File: src/rtl/serial_pkg.sv
// serial_pkg
//   Definitions shared by the bit-serial add/subtract datapaths. It holds the
//   default operand width and the control FSM state encoding.
package serial_pkg;

  // Default operand width. The serial adder uses the same value.
  localparam int SERIAL_WIDTH = 4;

  localparam logic [1:0] ST_IDLE  = 2'd0;
  localparam logic [1:0] ST_SHIFT = 2'd1;
  localparam logic [1:0] ST_DONE  = 2'd2;

  typedef enum logic [1:0] {
    S_IDLE  = ST_IDLE,
    S_SHIFT = ST_SHIFT,
    S_DONE  = ST_DONE
  } serial_state_e;

endpackage

File: src/rtl/dffborrow.sv
// dffborrow
//   Single-bit flop with load enable and asynchronous clear. It holds the
//   borrow that is carried between the bit steps of the serial subtractor.
// Ports:
//   clk  - clock, rising edge
//   clr  - asynchronous clear, active high
//   load - when high, q takes d on the next clock edge
//   d    - next borrow value
//   q    - stored borrow
module dffborrow (
  input  logic clk,
  input  logic clr,
  input  logic load,
  input  logic d,
  output logic q
);

  always_ff @(posedge clk or posedge clr) begin
    if (clr)
      q <= 1'b0;
    else if (load)
      q <= d;
  end

endmodule

File: src/rtl/serial_subtractor.sv
// serial_subtractor
//   Bit-serial two's-complement subtractor. It computes diff = a - b one bit
//   per clock, LSB first. Operands are captured in parallel on an accepted
//   start. A single borrow flop carries the borrow between bit steps.
//
//   state | meaning
//   IDLE  | waiting for start; diff/borrow_out hold the last result
//   SHIFT | one bit step per cycle, WIDTH steps in total
//   DONE  | one-cycle done pulse; result stable
//
// Ports:
//   clk        - clock, rising edge
//   clr        - asynchronous reset, active high
//   start      - operation request, sampled only in IDLE
//   a, b       - minuend and subtrahend, captured on the accepted start
//   diff       - result (a - b) mod 2^WIDTH
//   borrow_out - final borrow, 1 when a < b (unsigned)
//   busy       - high in SHIFT and DONE
//   done       - single-cycle completion pulse
module serial_subtractor
  import serial_pkg::*;
#(
  parameter int WIDTH = SERIAL_WIDTH
) (
  input  logic             clk,
  input  logic             clr,
  input  logic             start,
  input  logic [WIDTH-1:0] a,
  input  logic [WIDTH-1:0] b,
  output logic [WIDTH-1:0] diff,
  output logic             borrow_out,
  output logic             busy,
  output logic             done
);

  localparam int CW = $clog2(WIDTH);
  localparam logic [CW-1:0] LAST_STEP = CW'(WIDTH - 1);

  serial_state_e    state;
  logic [WIDTH-1:0] ra;
  logic [WIDTH-1:0] rb;
  logic [CW-1:0]    cnt;
  logic             bor;
  logic             bor_next;
  logic             dbit;
  logic             accept;
  logic             bor_load;
  logic             bor_d;

  assign accept   = (state == S_IDLE) && start;
  assign dbit     = ra[0] ^ rb[0] ^ bor;
  assign bor_next = (~ra[0] & rb[0]) | (~(ra[0] ^ rb[0]) & bor);

  // The borrow is cleared through its load path on capture. This avoids a
  // second, synchronous clear input on the flop.
  assign bor_load = accept || (state == S_SHIFT);
  assign bor_d    = accept ? 1'b0 : bor_next;

  dffborrow u_borrow (
    .clk  (clk),
    .clr  (clr),
    .load (bor_load),
    .d    (bor_d),
    .q    (bor)
  );

  // During SHIFT this output shows the running borrow. It becomes the final
  // borrow once the last bit step has completed.
  assign borrow_out = bor;

  always_ff @(posedge clk or posedge clr) begin
    if (clr) begin
      state <= S_IDLE;
      ra    <= '0;
      rb    <= '0;
      cnt   <= '0;
      diff  <= '0;
      busy  <= 1'b0;
      done  <= 1'b0;
    end else begin
      case (state)
        S_IDLE: begin
          done <= 1'b0;
          if (start) begin
            ra    <= a;
            rb    <= b;
            cnt   <= '0;
            diff  <= '0;
            busy  <= 1'b1;
            state <= S_SHIFT;
          end
        end
        S_SHIFT: begin
          ra   <= ra >> 1;
          rb   <= rb >> 1;
          diff <= {dbit, diff[WIDTH-1:1]};
          cnt  <= cnt + 1'b1;
          if (cnt == LAST_STEP) begin
            done  <= 1'b1;
            state <= S_DONE;
          end
        end
        S_DONE: begin
          done  <= 1'b0;
          busy  <= 1'b0;
          state <= S_IDLE;
        end
        default: begin
          done  <= 1'b0;
          busy  <= 1'b0;
          state <= S_IDLE;
        end
      endcase
    end
  end

endmodule

File: config.mk
export PLATFORM = asap7
export DESIGN_NAME = serial_subtractor
export DESIGN_NICKNAME = d
export VERILOG_FILES = /design/src/rtl/serial_pkg.sv /design/src/rtl/dffborrow.sv /design/src/rtl/serial_subtractor.sv
export SDC_FILE = /design/constraint.sdc
export NUM_CORES = 1
export LEC_CHECK = 0
export BUFFER_PORTS_ARGS = -buffer_cell BUFx2_ASAP7_75t_R
export CAP_MARGIN = 20
export CORE_UTILIZATION = 55
export CORNER = WC
export DETAILED_ROUTE_END_ITERATION = 10
export PLACE_DENSITY_LB_ADDON = 0.15
export SLEW_MARGIN = 5
export SYNTH_ARGS = -nofsm -noshare
export SYNTH_HDL_FRONTEND = slang
export SYNTH_SLANG_ARGS = --single-unit
File: constraint.sdc
# times in ps, capacitances in fF
create_clock -name clk -period 310 [get_ports clk]
set_input_delay 77.5 -clock clk [delete_from_list [all_inputs] [get_ports clk]]
set_output_delay 77.5 -clock clk [all_outputs]
set_load 10 [all_outputs]
## Word-level counts from Yosys, hierarchy flattened

Index checks and enable logic that the tools add are counted.

| cells by class | value |
|---|---|
| equal/unequal tests | 4 |
| reductions and logical operators | 7 |
| add/subtract/negate cells | 1 |
| bitwise logic cells | 8 |
| mux-type cells | 16 |

Operators by type and width:

| cell | number |
|---|---|
| $pmux 4 s2 | 3 |
| $mux 4 | 3 |
| $pmux 2 s2 | 2 |
| $mux 2 | 3 |
| $reduce_and 2->1 | 3 |
| $mux 1 | 4 |
| $not 1->1 | 3 |
| $add 2x1->2 const B | 1 |
| $and 1x1->1 | 2 |
| $eq 2x1->1 const B | 1 |
| $eq 2x2->1 const B | 1 |
| $logic_not 2->1 | 1 |
| $ne 2x1->1 const B | 1 |
| $ne 2x2->1 const B | 1 |
| $pmux 1 s2 | 1 |
| $reduce_bool 2->1 | 1 |
| $xor 1x1->1 | 2 |
| $logic_and 1x1->1 | 1 |
| $logic_or 1x1->1 | 1 |
| $or 1x1->1 | 1 |

| word-level totals | value |
|---|---|
| logic and storage cells | 44 |
| output and inout bits | 7 |
| register bits after elaboration | 19 |

## Longest topological paths before layout

| depth | value |
|---|---|
| depth in word-level cells | 5 |
| gate-level depth with buffers | 4 |
| mapped depth without buffers | 3 |

## Hierarchy

From an unflattened synthesis, not the netlist that was laid out.

| second synthesis, totals | value |
|---|---|
| cells, all modules | 96 |
| area, all modules | 14.332 µm² |

Modules (own cells, without submodules):

| module | instances | area each (µm²) | sequential area each (µm²) | cells each |
|---|---|---|---|---|
| serial_subtractor | 1 | 13.632 | 6.823 | 90 |
| dffborrow | 1 | 0.700 | 0.379 | 6 |

## Least setup slack after synthesis

OpenSTA, ideal clock, no wires.

| timing path | value |
|---|---|
| path type | reg-to-reg |
| start | register u_borrow.q |
| end | register diff[3] |
| arrival | 338.8 ps |
| stages on the path, launching flop included | 5 |
| slack | -61.9 ps |
| cell sequence | DFFASRHQNx1 INVx1 FAx1 AO32x1 BUFx3 |

| on the way | value |
|---|---|
| cells in the longest elaborated chain, start to end | 2 |

RTL lines:

| element | RTL line | RTL |
|---|---|---|
| start, declared | dffborrow.sv:15 | `output logic q` |
| start signal, assigned | dffborrow.sv:20 | `q <= 1'b0;` |
| start signal, assigned | dffborrow.sv:22 | `q <= d;` |
| $xor 1x1->1 | serial_subtractor.sv:51 | `assign dbit = ra[0] ^ rb[0] ^ bor;` |
| $pmux 4 s2 | serial_subtractor.sv:81 | `case (state)` |
| end signal, assigned | serial_subtractor.sv:96 | `diff <= {dbit, diff[WIDTH-1:1]};` |
| end, declared | serial_subtractor.sv:30 | `output logic [WIDTH-1:0] diff,` |

No other way between the ends.
A chain may end at the register's enable or synchronous reset.

## Final worst setup path

| timing path | value |
|---|---|
| start | register u_borrow.q |
| end | output port borrow_out |

RTL lines:

| element | RTL line | RTL |
|---|---|---|
| end, declared | serial_subtractor.sv:31 | `output logic borrow_out,` |

No word-level cell between the ends.

==> results.sh <==
export IMPL_status="complete, but fails checks"
export IMPL_violations="negative setup slack"
export IMPL_ys_seq_area_share_pct=50.67
export IMPL_synth_top_area_cell="DFFASRHQNx1"
export IMPL_htree_levels=1
export IMPL_syn_area_sq_um=14.22
export IMPL_grt_overflow=0
export IMPL_initial_core_util_pct=58.25
export IMPL_tns_ps=-13.29
export IMPL_gp_congestion=0.4988
export IMPL_power_w=0.0003332
export IMPL_maxCapViolations=0
export IMPL_synth_cells=93
export IMPL_num_vias=1027
export IMPL_final_hold_violation_count=0
export IMPL_die_h_microns=7.083
export IMPL_slowest_delay_ps=114
export IMPL_fin_crit_sh_pct=103.2
export IMPL_dp_hpwl_microns=174.8
export IMPL_path_cells="INVx3 -> BUFx6f"
export IMPL_final_max_slew_viol_count=0
export IMPL_routed_wl_microns=252
export IMPL_p_per_area_mw_per_mm2=17950
export IMPL_hold_path_class="in2async"
export IMPL_ant_nets=0
export IMPL_critPathCaptureType="primary output"
export IMPL_start_kind="flop"
export IMPL_leakagePower_nw=167.8
export IMPL_n_fill_cell=125
export IMPL_final_setup_skew_ps=7.484
export IMPL_period_minus_slack_ps=319.8
export IMPL_fin_ws_ps=-9.816
export IMPL_worstReg2RegStart="u_borrow.q$_DFFE_PP0P_"
export IMPL_grt_pass1_vias=958
export IMPL_crit_arrival_ps=242
export IMPL_die_area_sq_um=50.17
export IMPL_grt_usage_pct=6.655
export IMPL_grt_pass1_wl_microns=424
export IMPL_worstReg2RegEnd="diff[3]$_DFFE_PP0P_"
export IMPL_setup_viol_count_final=3
export IMPL_setup_worst_path_class="reg2out"
export IMPL_max_slew_margin_pct=60.53
export IMPL_numCtsBuffers=3
export IMPL_ys_ff_latch=19
export IMPL_cp_slowest_cell="DFFASRHQNx1"
export IMPL_nNetsFinal=150
export IMPL_io_buffers=17
export IMPL_timing_fmax_mhz=3127
export IMPL_core_area_sq_um=24.41
export IMPL_rsz0062_at_grt="true"
export IMPL_via_per_inst=5.936
export IMPL_cts_buffer_depth=2
export IMPL_synth_top_area_share_pct=50.67
export IMPL_path_clk_slew_ps=52
export IMPL_drc_errors=0
export IMPL_synth_avg_cell_area_sq_um=0.1529
export IMPL_yosysUniqueCellTypes=25
export IMPL_clock_sinks=19
export IMPL_pin_count=18
export IMPL_synth_area_leaders="DFFASRHQNx1 (51%), AO32x1 (8.2%), AOI211x1 (7.4%)"
export IMPL_grt_start_max_net_pins=20
export IMPL_dp_slack_ps=33.60
export IMPL_final_layout_size_suffix_gt1_share_pct=36.50
export IMPL_crit_required_ps=233
export IMPL_die_w_microns=7.083
export IMPL_cp_max_fo=2
export IMPL_cts_tree="done"
export IMPL_max_vdd_ir_drop_mv=7.931
export IMPL_wl_per_cell_microns=1.457
export IMPL_area_growth_pct=30.56
export IMPL_root_buffer="BUFx2"
export IMPL_drt_iter0_markers=12
export IMPL_yosys_warnings=1
export IMPL_ff2ff_path_depth=4
export IMPL_cts_hold_buf=0
export IMPL_n_antenna_cell=0
export IMPL_num_rows=18
export IMPL_first_pass_iters=2
export IMPL_clk_latency_ps=69
export IMPL_tightest_slew_ps=126.3
export IMPL_r2r_slack_ps=12
-- power breakdown --
group	internal, W	switching, W
registers	0.0000920	0.0000194
logic	0.0000819	0.000104
clock network	0.0000184	0.0000174
total	0.000192	0.000141
-- flip-flops by register name, indices dropped and copies added, names as in the netlist --
signal / flops
busy: 1
cnt: 2
ra: 4
done: 1
state: 2
u_borrow.q: 1
diff: 4
rb: 4
-- area by class of cell --
| type | count | area [sq um] | share of cell area (%) |
|---|---|---|---|
| sequential | 19 | 7.203 | 38.81 |
| multi-input combinational | 44 | 5.307 | 28.59 |
| timing repair buffer | 29 | 2.624 | 14.14 |
| inverter | 22 | 1.123 | 6.049 |
| tap | 36 | 1.050 | 5.656 |
| tie | 19 | 0.8311 | 4.478 |
| clock buffer | 4 | 0.4228 | 2.278 |
-- metrics by stage --
step	cells	utilization, %	hold WS [ps]	cell area [sq um]
final	173	76.05	50.41	18.56
after CTS	168	74.31	51.83	18.14
after global placement	161	69.53	84.65	16.97
after detailed placement	161	69.53	86.00	16.97
after global routing	173	76.05	49.15	18.56
after floorplan	111	-	81.66	15.03
-- synth_stat cells (all sizes together) --
library cell and n:
AO32 10, OAI22 1, AO21 3, DFFASRHQN 19, TIEHI 1, BUF 7
OR2 1, AO22 4, FA 1, AO211 1, AND4 1, NAND2 1
OA21 2, INV 22, AND3 8, AOI211 6, NOR2 1, AND2 3
AOI21 1
-- critical path, delay by kind of cell, from the launching register on --
family / cells / cell delay (ps)
DFF: 1 / 114
buffers and inverters: 2 / 58
-- repair_timing --
| item | 4_1_cts | 5_1_grt |
|---|---|---|
| setup buffers | 3 | 5 |
| resized for setup | 23 | 3 |
| pin swaps | 0 | 2 |
| setup endpoints to repair | 7 | 8 |
-- worst max-delay path by stage --
stage,startpoint,endpoint,slack (ps)
finish,u_borrow.q$_DFFE_PP0P_,borrow_out,-10
detailed placement,state[1]$_DFFE_PP0P_,rb[0]$_DFFE_PP0P_,34
floorplan,u_borrow.q$_DFFE_PP0P_,diff[3]$_DFFE_PP0P_,-4
global placement,state[1]$_DFFE_PP0P_,ra[2]$_DFFE_PP0P_,38
global route,u_borrow.q$_DFFE_PP0P_,borrow_out,-22
CTS,u_borrow.q$_DFFE_PP0P_,borrow_out,-10
-- routing by layer --
metal | wire (microns) | global-route usage, % | vias to the layer above
M3 | 128 | 12.86 | 76
M1 | - | - | 385
M2 | 83 | 14.40 | 551
M5 | 14 | 3.328 | 0
M7 | 0 | 0 | -
M4 | 26 | 2.254 | 15
M6 | 0 | 0 | 0
-- cell families (layout without fill, tap and decap cells) --
kind of cell | Yosys count | count (layout) | share of synthesized area [%]
buffers and inverters | 29 | 55 | 11.69
AO/OA/AOI/OAI | 28 | 28 | 26.15
flip-flops | 19 | 19 | 50.67
AND/OR/NAND/NOR | 15 | 15 | 9.744
adder cells (fa/ha/maj) | 1 | 1 | 1.436
other | 1 | 19 | 0.3077
-- layout by cell type, fill, tap and decap left out, drive strengths merged, types with 2 or more instances in the layout --
master | netlist | routed
AND3 | 8 | 8
INV | 22 | 22
AOI211 | 6 | 6
TIEHI | 1 | 19
AND2 | 3 | 3
BUF | 7 | 33
AO22 | 4 | 4
AO21 | 3 | 3
OA21 | 2 | 2
DFFASRHQN | 19 | 19
AO32 | 10 | 10
(Power assumes the default switching activity.)
